### config.mk
export PLATFORM = ihp-sg13g2
export DESIGN_NAME = fetch_queue_flat
export DESIGN_NICKNAME = d
export VERILOG_FILES = /design/src/rtl/fetch_queue_if.sv /design/src/rtl/fetch_queue.sv /design/src/flat_wrapper.sv
export SDC_FILE = /design/constraint.sdc
export NUM_CORES = 1
export LEC_CHECK = 0
export BUFFER_PORTS_ARGS = -buffer_cell sg13g2_buf_1
export CAP_MARGIN = 10
export CORE_ASPECT_RATIO = 1.25
export CORE_MARGIN = 20
export CORE_UTILIZATION = 63
export CTS_BUF_LIST = sg13g2_buf_2
export DETAILED_ROUTE_END_ITERATION = 8
export PLACE_DENSITY = 0.95
export REMOVE_ABC_BUFFERS = 1
export SLEW_MARGIN = 5
export SYNTH_ARGS = -nofsm -noshare
export SYNTH_HDL_FRONTEND = slang
export SYNTH_SLANG_ARGS = --single-unit
### constraint.sdc
create_clock -name CLK -period 2.8 [get_ports CLK]
set_clock_uncertainty 0.15 [all_clocks]
set_input_delay 0.28 -clock CLK [delete_from_list [all_inputs] [get_ports CLK]]
set_output_delay 0.28 -clock CLK [all_outputs]
set_load 0.01 [all_outputs]
### src/rtl/fetch_queue_if.sv
// -----------------------------------------------------------------------------
// fetch_queue_if
//   Bundles the fetch stage's instruction-cache request/response signals and
//   its decode-side valid/deq handshake.
//
//   master : the fetch stage (fetch_queue) -- drives the icache request and the
//            queue head toward decode; receives ihit/imemload, redirect, deq.
//   slave  : the environment (icache + decode/execute) -- the mirror image.
//
//   Signals
//     imemREN     fetch -> icache   read request
//     imemaddr    fetch -> icache   request address (fetch PC, word aligned)
//     ihit        icache -> fetch   request serviced, imemload valid
//     imemload    icache -> fetch   fetched instruction word
//     redirect    exec -> fetch     taken branch/jump: flush and refetch
//     redirect_pc exec -> fetch     new fetch target
//     deq         decode -> fetch   decode accepts the head entry
//     valid       fetch -> decode   head entry present
//     instr/pc/pc4 fetch -> decode  head entry contents (0 when !valid)
//     count       fetch -> decode   occupied entries
//     halted      fetch -> out      HALT word fetched, fetching stopped
// -----------------------------------------------------------------------------
interface fetch_queue_if #(
  parameter int DEPTH  = 4,
  parameter int WORD_W = 32
);
  localparam int CNT_W = $clog2(DEPTH + 1);

  logic              imemREN;
  logic [WORD_W-1:0] imemaddr;
  logic              ihit;
  logic [WORD_W-1:0] imemload;
  logic              redirect;
  logic [WORD_W-1:0] redirect_pc;
  logic              deq;
  logic              valid;
  logic [WORD_W-1:0] instr;
  logic [WORD_W-1:0] pc;
  logic [WORD_W-1:0] pc4;
  logic [CNT_W-1:0]  count;
  logic              halted;

  modport master (
    output imemREN, imemaddr, valid, instr, pc, pc4, count, halted,
    input  ihit, imemload, redirect, redirect_pc, deq
  );

  modport slave (
    input  imemREN, imemaddr, valid, instr, pc, pc4, count, halted,
    output ihit, imemload, redirect, redirect_pc, deq
  );
endinterface

### src/rtl/fetch_queue.sv
// -----------------------------------------------------------------------------
// fetch_queue
//   Instruction-fetch stage. Owns the fetch PC, issues one word request per
//   cycle on the icache port while the queue has room and no HALT has been
//   fetched, and buffers returned words with their PCs in a DEPTH-entry FIFO
//   that decode drains through valid/deq. A redirect flushes everything and
//   restarts fetch at the (word-aligned) target.
//
//   Parameters
//     WORD_W  instruction / PC width (>= 32; HALT opcode lives in [31:26])
//     DEPTH   queue entries, power of two, >= 2
//     PC_INIT fetch PC after reset
//
//   Ports
//     CLK  clock, all state updates on the rising edge
//     RST  synchronous, active-high reset
//     bus  fetch_queue_if.master (icache request/response + decode handshake)
// -----------------------------------------------------------------------------
module fetch_queue #(
  parameter int                 WORD_W  = 32,
  parameter int                 DEPTH   = 4,
  parameter logic [WORD_W-1:0]  PC_INIT = '0
) (
  input  logic          CLK,
  input  logic          RST,
  fetch_queue_if.master bus
);

  localparam int                PTR_W      = $clog2(DEPTH);
  localparam int                CNT_W      = $clog2(DEPTH + 1);
  localparam logic [CNT_W-1:0]  FULL_COUNT = CNT_W'(DEPTH);
  localparam logic [5:0]        HALT_OP    = 6'b111111;

  logic [WORD_W-1:0] fetch_pc_q, fetch_pc_d;
  logic [PTR_W-1:0]  rd_ptr_q,   rd_ptr_d;
  logic [PTR_W-1:0]  wr_ptr_q,   wr_ptr_d;
  logic [CNT_W-1:0]  count_q,    count_d;
  logic              halted_q,   halted_d;

  logic [WORD_W-1:0] mem_instr_q [DEPTH];
  logic [WORD_W-1:0] mem_pc_q    [DEPTH];

  logic head_valid;
  logic req;
  logic enq;
  logic deq_fire;
  logic is_halt;

  // Request depends on registered state only, so there is no comb path from
  // ihit/deq to imemREN. A deq on a full queue therefore frees the slot one
  // cycle before the next request goes out.
  always_comb begin
    head_valid = (count_q != '0);
    req        = !halted_q && (count_q != FULL_COUNT);
    enq        = req && bus.ihit && !bus.redirect;
    deq_fire   = bus.deq && head_valid && !bus.redirect;
    is_halt    = (bus.imemload[31:26] == HALT_OP);
  end

  always_comb begin
    // NOTE: every signal gets a default first, so no path leaves it unassigned
    // and no latch is inferred.
    fetch_pc_d = fetch_pc_q;
    rd_ptr_d   = rd_ptr_q;
    wr_ptr_d   = wr_ptr_q;
    count_d    = count_q;
    halted_d   = halted_q;

    if (bus.redirect) begin
      // Flush wins over any same-cycle ihit/deq; target is forced word aligned.
      fetch_pc_d = bus.redirect_pc & ~WORD_W'(3);
      rd_ptr_d   = '0;
      wr_ptr_d   = '0;
      count_d    = '0;
      halted_d   = 1'b0;
    end else begin
      if (enq) begin
        // Pointers wrap for free because DEPTH is a power of two.
        wr_ptr_d   = wr_ptr_q + PTR_W'(1);
        fetch_pc_d = fetch_pc_q + WORD_W'(4);
        if (is_halt) halted_d = 1'b1;
      end
      if (deq_fire) rd_ptr_d = rd_ptr_q + PTR_W'(1);

      unique case ({enq, deq_fire})
        2'b10:   count_d = count_q + CNT_W'(1);
        2'b01:   count_d = count_q - CNT_W'(1);
        default: count_d = count_q;
      endcase
    end
  end

  // NOTE: sequential state uses non-blocking assignments so every flop samples
  // its pre-edge value regardless of statement order.
  always_ff @(posedge CLK) begin
    if (RST) begin
      fetch_pc_q <= PC_INIT;
      rd_ptr_q   <= '0;
      wr_ptr_q   <= '0;
      count_q    <= '0;
      halted_q   <= 1'b0;
    end else begin
      fetch_pc_q <= fetch_pc_d;
      rd_ptr_q   <= rd_ptr_d;
      wr_ptr_q   <= wr_ptr_d;
      count_q    <= count_d;
      halted_q   <= halted_d;
    end
  end

  // NOTE: the storage array is deliberately not reset; an entry is only ever
  // read while count says it holds data, and the outputs below are gated by
  // head_valid, so stale contents are never visible.
  always_ff @(posedge CLK) begin
    if (enq && !RST) begin
      mem_instr_q[wr_ptr_q] <= bus.imemload;
      mem_pc_q[wr_ptr_q]    <= fetch_pc_q;
    end
  end

  assign bus.imemREN  = req;
  assign bus.imemaddr = fetch_pc_q;
  assign bus.valid    = head_valid;
  assign bus.instr    = head_valid ? mem_instr_q[rd_ptr_q] : '0;
  assign bus.pc       = head_valid ? mem_pc_q[rd_ptr_q] : '0;
  assign bus.pc4      = head_valid ? (mem_pc_q[rd_ptr_q] + WORD_W'(4)) : '0;
  assign bus.count    = count_q;
  assign bus.halted   = halted_q;

endmodule

### src/flat_wrapper.sv
// flat-port wrapper written by rule: the top's interface ports become plain ports
module fetch_queue_flat 
#(
  parameter int                 WORD_W  = 32,
  parameter int                 DEPTH   = 4,
  parameter logic [WORD_W-1:0]  PC_INIT = '0
)
  (CLK, RST, bus_imemREN, bus_imemaddr, bus_valid, bus_instr, bus_pc, bus_pc4, bus_count, bus_halted, bus_ihit, bus_imemload, bus_redirect, bus_redirect_pc, bus_deq);
  fetch_queue_if #(.DEPTH(DEPTH), .WORD_W(WORD_W)) bus_i ();
  input  logic CLK;
  input  logic RST;
  output wire logic [$bits(bus_i.imemREN)-1:0] bus_imemREN;
  output wire logic [$bits(bus_i.imemaddr)-1:0] bus_imemaddr;
  output wire logic [$bits(bus_i.valid)-1:0] bus_valid;
  output wire logic [$bits(bus_i.instr)-1:0] bus_instr;
  output wire logic [$bits(bus_i.pc)-1:0] bus_pc;
  output wire logic [$bits(bus_i.pc4)-1:0] bus_pc4;
  output wire logic [$bits(bus_i.count)-1:0] bus_count;
  output wire logic [$bits(bus_i.halted)-1:0] bus_halted;
  input wire logic [$bits(bus_i.ihit)-1:0] bus_ihit;
  input wire logic [$bits(bus_i.imemload)-1:0] bus_imemload;
  input wire logic [$bits(bus_i.redirect)-1:0] bus_redirect;
  input wire logic [$bits(bus_i.redirect_pc)-1:0] bus_redirect_pc;
  input wire logic [$bits(bus_i.deq)-1:0] bus_deq;
  assign bus_imemREN = bus_i.imemREN;
  assign bus_imemaddr = bus_i.imemaddr;
  assign bus_valid = bus_i.valid;
  assign bus_instr = bus_i.instr;
  assign bus_pc = bus_i.pc;
  assign bus_pc4 = bus_i.pc4;
  assign bus_count = bus_i.count;
  assign bus_halted = bus_i.halted;
  assign bus_i.ihit = bus_ihit;
  assign bus_i.imemload = bus_imemload;
  assign bus_i.redirect = bus_redirect;
  assign bus_i.redirect_pc = bus_redirect_pc;
  assign bus_i.deq = bus_deq;
  fetch_queue #(.WORD_W(WORD_W), .DEPTH(DEPTH), .PC_INIT(PC_INIT)) u_core (.CLK(CLK), .RST(RST), .bus(bus_i));
endmodule
# Yosys cells after proc, flatten, opt, wreduce, memory -nomap -nowiden

Memory sizes are Yosys's and may differ from the RTL's. A register that Yosys moved wholly into a read port is not among the register bits.
Index checks and enable logic that the tools add are counted.

Bits in writable memories: 256
Bits in registers: 40
Output and inout bits: 134
Memories: 2
Input port bits: 69
Logic and storage cells: 44

Memory list:

| memory             | words | width | read ports | clocked after Yosys merged registers in | wr ports | line              | text |
|---|---|---|---|---|---|---|---|
| u_core.mem_instr_q | 4     | 32    | 1          | 1                                       | 1        | fetch_queue.sv:40 | `logic [WORD_W-1:0] mem_instr_q [DEPTH];` |
| u_core.mem_pc_q    | 4     | 32    | 1          | 1                                       | 1        | fetch_queue.sv:41 | `logic [WORD_W-1:0] mem_pc_q [DEPTH];` |

Mux-type cells: 12
Add/subtract/negate cells: 6
Equality and inequality tests: 4
Reduce and logical (&&, ||, !) cells: 14

Operators by type and width:

| operator                                          | count |
|---|---|
| two-way mux 32 bit                                | 5 |
| adder 32 x 3 -> 32 bit (second input constant)    | 2 |
| two-way mux 2 bit                                 | 4 |
| == test 6 bit (second input constant)             | 1 |
| logical AND 1 bit                                 | 6 |
| one-hot mux 3 bit (2 select lines)                | 1 |
| adder 2 x 1 -> 2 bit (second input constant)      | 2 |
| nonzero test 2 bit                                | 2 |
| adder 3 x 1 -> 3 bit (second input constant)      | 1 |
| zero test 1 bit                                   | 3 |
| != test 3 bit (second input constant)             | 1 |
| nonzero test 3 bit                                | 1 |
| subtractor 3 x 1 -> 3 bit (second input constant) | 1 |
| == test 2 x 1 -> 1 bit (second input constant)    | 1 |
| == test 2 bit (second input constant)             | 1 |
| two-way mux 1 bit                                 | 2 |
| AND reduction 2 bit                               | 1 |
| OR reduction 2 bit                                | 1 |

# Longest topological paths before layout

Word-level depth: 7
Mapped depth: 11
Gate-level depth less buffers: 7

# Least setup slack after synthesis

No wires, ideal clock.

Path type: flip-flop to output port
Start point: reg (tool-made name)
End point: out bus_pc4[29]
Data required time: 2370 ps
Slack: 982 ps
Arrival time: 1388 ps
Path buffers: 3
Stages on the path, launching flop included: 10
Cell sequence: dfrbpq_1 -> buf_16 -> buf_16 -> mux4_1 -> and4_1 -> nand4_1 -> buf_4 -> nor4_2 -> nand3_1 -> a21oi_1

RTL lines:

| what             | line               | text |
|---|---|---|
| end: declaration | flat_wrapper.sv:17 | `output wire logic [$bits(bus_i.pc4)-1:0] bus_pc4;` |

==> impl_metrics.sql <==
INSERT INTO impl_metrics (metric_group, metric, value, unit) VALUES
('power', 'worst_ir_drop_vdd', '0.00320', 'V'),
('floorplan', 'dieArea', '0.0590', 'mm^2'),
('clock_network', 'clockBufferDepth', '3', ''),
('setup_path', 'cell_class_contributing_the_biggest_share_of_worst_path_delay', 'buffers and inverters', ''),
('routing', 'detail_route.iter0.violations', '681', ''),
('placement', 'finalWeightedCongestion', '0.537', ''),
('timing', 'finalSetupViolCount', '0', ''),
('clock_network', 'htree_num_levels', '4', ''),
('routing', 'drt-vias-per-instance', '6.00', ''),
('setup_path', 'crit_top_cell', 'buf_1', ''),
('power', 'pwr-share-comb', '0.111', ''),
('global_routing', 'initial_antenna_violation_count', '0', ''),
('routing', 'firstDrtPassIters', '5', ''),
('floorplan', 'floorplan.die.width', '221', 'um'),
('placement', 'io_buffers', '194', ''),
('routing', 'wl_metal4', '3820', 'um'),
('power', 'share_clk_of_total_power', '0.184', ''),
('layout', 'signed_area_change_from_the_synthesized_netlist_to_the_final_layout', '21.6', '%'),
('routing', 'metal3RoutedLength', '21600', 'um'),
('power', 'p_switching', '1630', 'uW'),
('clock_network', 'cts_made_buffers', '80', ''),
('global_routing', 'grt_pass1_wl', '82700', 'um'),
('setup_path', 'crit_arrival', '2.25', 'ns'),
('placement', 'dp_hpwl', '40100', 'um'),
('routing', 'route.layer.metal2.wl', '30600', 'um'),
('clock_network', 'cts.reportedPaths.clkPinSlew', '0.07', 'ns'),
('power', 'power_leakage', '0.767', 'uW'),
('clock_network', 'cts_sinks', '288', ''),
('placement', 'placedCellCount', '1614', ''),
('floorplan', 'core_region_area', '0.0404', 'mm^2'),
('clock_network', 'cts-root-buf', 'buf_2', ''),
('global_routing', 'grt_start_max_net_pins', '17', ''),
('routing', 'post_drt_wl_per_cell', '31.0', 'um'),
('synth', 'synthesis.instances', '1121', ''),
('routing', 'antenna_violating_nets_post_route', '0', ''),
('routing', 'routed_wl', '56100', 'um'),
('layout', 'nets', '1855', ''),
('floorplan', 'die_h', '267', 'um'),
('floorplan', 'design.portCount', '203', ''),
('setup_path', 'crit_path_end_kind', 'primary output', ''),
('setup_path', 'critical_path.slowest_cell', 'mux4_1', ''),
('routing', 'vias', '10900', ''),
('synth', 'ys_seq_area_frac', '0.545', ''),
('layout', 'nFillCells', '1455', ''),
('setup_path', 'worstPathCellList', 'buf_4 -> buf_2 -> buf_1 -> buf_1 -> mux4_1 -> nor2b_1 -> buf_1', ''),
('timing', 'final-hold-violation-count', '0', ''),
('run_status', 'failed_checks', 'max-fanout violations', ''),
('timing', 'min_period', '2.68', 'ns'),
('layout', 'fin_cells', '1811', ''),
('clock_network', 'cts_tree', 'done', ''),
('setup_path', 'cpPeakStageDelay', '0.31', 'ns'),
('power', 'power-per-cell-area', '281', 'mW/mm^2'),
('power', 'cell_internal_pwr', '7200', 'uW'),
('synth', 'synth-seq-cells', '288', ''),
('setup_path', 'critPathBufInv', '5', ''),
('synth', 'ys.flop_type', 'dfrbpq_1', ''),
('synth', 'yosysWarningCount', '1', ''),
('timing', 'number_of_max_fanout_violations_in_the_final_report', '1', ''),
('floorplan', 'well_tap_count', '0', ''),
('timing', 'tightest_slew', '0.503', 'ns'),
('setup_path', 'worstPathMaxFanout', '8', ''),
('timing', 'fin_crit_sh', '0.958', ''),
('global_routing', 'grt_pass1_vias', '10800', ''),
('worst_hold_path', 'path_category_of_the_worst_min_delay_check', 'in2reg', ''),
('setup_path', 'worstSetupPathType', 'reg2out', ''),
('layout', 'postLayoutCellArea', '0.0315', 'mm^2'),
('setup_path', 'worstSetupStartpointType', 'flop', ''),
('synth', 'post_synth.cell_area_avg', '23.1', 'um^2'),
('setup_path', 'cp_data_required_time', '2.37', 'ns'),
('run_status', 'outcome', 'complete, but fails checks', ''),
('timing', 'max_freq', '0.373', 'GHz'),
('placement', 'placedInstanceArea', '0.0293', 'mm^2'),
('layout', 'final_layout_size_suffix_gt1_frac', '0.0663', ''),
('timing', 'slew_headroom', '0.799', ''),
('synth', 'mappedNetlistArea', '0.0259', 'mm^2'),
('power', 'sequential_fraction_of_design_power', '0.705', ''),
('floorplan', 'initial_utilization', '0.641', ''),
('timing', 'finalMaxSlewViolations', '0', ''),
('clock_network', 'clk-insertion-delay-late', '0.48', 'ns'),
('routing', 'detail_route.drc_violations', '0', ''),
('floorplan', 'floorplan.rows', '59', ''),
('job', 'timing.max_cap.violations', '0', ''),
('power', 'power.share.switching', '0.184', ''),
('global_routing', 'total_global_routing_overflow', '0', ''),
('synth', 'netlist-cell-type-count', '32', ''),
('global_routing', 'grt_use_total', '0.122', '');
routing by layer:
metal   share of wire  global-route usage  vias up
Metal5        0.00062                   0        -
Metal1              -                   -     5281
Metal2           0.55               0.330     5106
Metal4          0.068              0.0107        6
Metal3           0.39               0.166      471
synthesized netlist by cell type (2+ instances only):
cell / instances / area, um^2
a21o_1: 3 / 38.1
a21oi_1: 29 / 263
and2_1: 9 / 81.6
and3_1: 9 / 114
and4_1: 6 / 87.1
buf_1: 54 / 392
buf_16: 3 / 136
buf_2: 49 / 445
buf_4: 4 / 58.1
dfrbpq_1: 288 / 14100
inv_1: 25 / 136
inv_2: 2 / 14.5
mux2_1: 243 / 4410
mux4_1: 62 / 2360
nand2_1: 59 / 428
nand3_1: 15 / 136
nand4_1: 12 / 131
nor2_1: 53 / 385
nor2b_1: 59 / 535
nor3_1: 26 / 236
nor4_1: 15 / 163
nor4_2: 2 / 43.5
o21ai_1: 30 / 272
or2_1: 4 / 36.3
or4_1: 2 / 29.0
xnor2_1: 37 / 537
xor2_1: 16 / 232
final timing paths:
check / from / endpoint / slack, ns / cells past startpoint
setup / recovery: flop / bus_instr[1] / 0.12 / 7
hold / removal: bus_ihit / u_core.bus.imemaddr[6]$_SDFFE_PP0P_ / 0.06 / 5
setup reg to reg: u_core.bus.count[0]$_SDFFE_PP0P_ / u_core.mem_instr_q[0][11]$_DFFE_PP_ / 0.65 / 9
hold reg to reg: u_core.mem_pc_q[1][27]$_DFFE_PP_ / u_core.mem_pc_q[1][27]$_DFFE_PP_ / 0.14 / 2
cell families (layout without fill, tap and decap cells):
logic type | Yosys count | after routing | synth area share
other | 2 | 295 | 0.000561
and+or+nand+nor | 273 | 273 | 0.0940
muxes | 305 | 305 | 0.262
AOI/OAI and AO/OA | 62 | 62 | 0.0222
DFF | 288 | 288 | 0.545
xor gates and xnor gates | 53 | 53 | 0.0297
buffers and inverters | 138 | 535 | 0.0466
placed cells by master, fill, tap and decap left out, types with 12 or more instances in the layout:
master / count
a21oi_1: 29
buf_1: 308
buf_2: 100
dfrbpq_1: 286
dlygate4sd3_1: 67
inv_1: 48
mux2_1: 243
mux4_1: 62
nand2_1: 58
nand3_1: 15
nand4_1: 12
nor2_1: 53
nor2b_1: 59
nor3_1: 26
nor4_1: 14
o21ai_1: 30
tiehi: 288
xnor2_1: 37
xor2_1: 16
metrics by stage:
stage	TNS, ns	util	hold WS, ns	setup slack, ns	total power [uW]
final	0	0.780	0.0576	0.118	8830
after global routing	-0.0168	0.780	0.0134	-0.0150	9080
after CTS	0	0.774	0.000233	0.0323	8730
after detailed placement	0	0.725	0.128	0.335	7170
after global placement	0	0.725	0.121	0.365	7110
after floorplan	-653.66	-	0.112	-3.09	6930
power groups by stage:
stage | combinational [uW] | sequential [uW] | clock, uW
floorplan | 674 | 6260 | 0
global placement | 830 | 6280 | 0
detailed placement | 859 | 6310 | 0
CTS | 925 | 6220 | 1590
global route | 1050 | 6250 | 1780
finish | 980 | 6230 | 1620
worst min-delay path: cells and delay by family:
family                 cells  cell delay, ns
buffers and inverters      1            0.10
and+or+nand+nor            4            0.26
cell type report:
class	count	area, um^2	share of cell area
diodes	1	5.44	0.000173
clock inverters	25	140	0.00444
repair buffers	402	3640	0.116
flip-flops and latches	288	14100	0.448
tie cells	294	2130	0.0678
multi-input cells	693	10600	0.336
inverters	27	151	0.00478
clock buffers	81	735	0.0233
repair_timing:
item / CTS / global route
pin swaps: 1 / 2
hold endpoints to repair: 160 / 6
hold buffers: 66 / 1
resized for setup: 10 / 10
setup buffers: 1 / 22
endpoints found under the setup margin: 12 / 11
state kept, by name, indices dropped and copies added, names as in the netlist, named ones only:
name                 cells
u_core.mem_instr_q     128
u_core.mem_pc_q        120
u_core.bus.imemaddr     30
u_core.bus.count         3
u_core.rd_ptr_q          2
u_core.wr_ptr_q          2
u_core.bus.halted        1
Power figures use the tool's default switching activity.
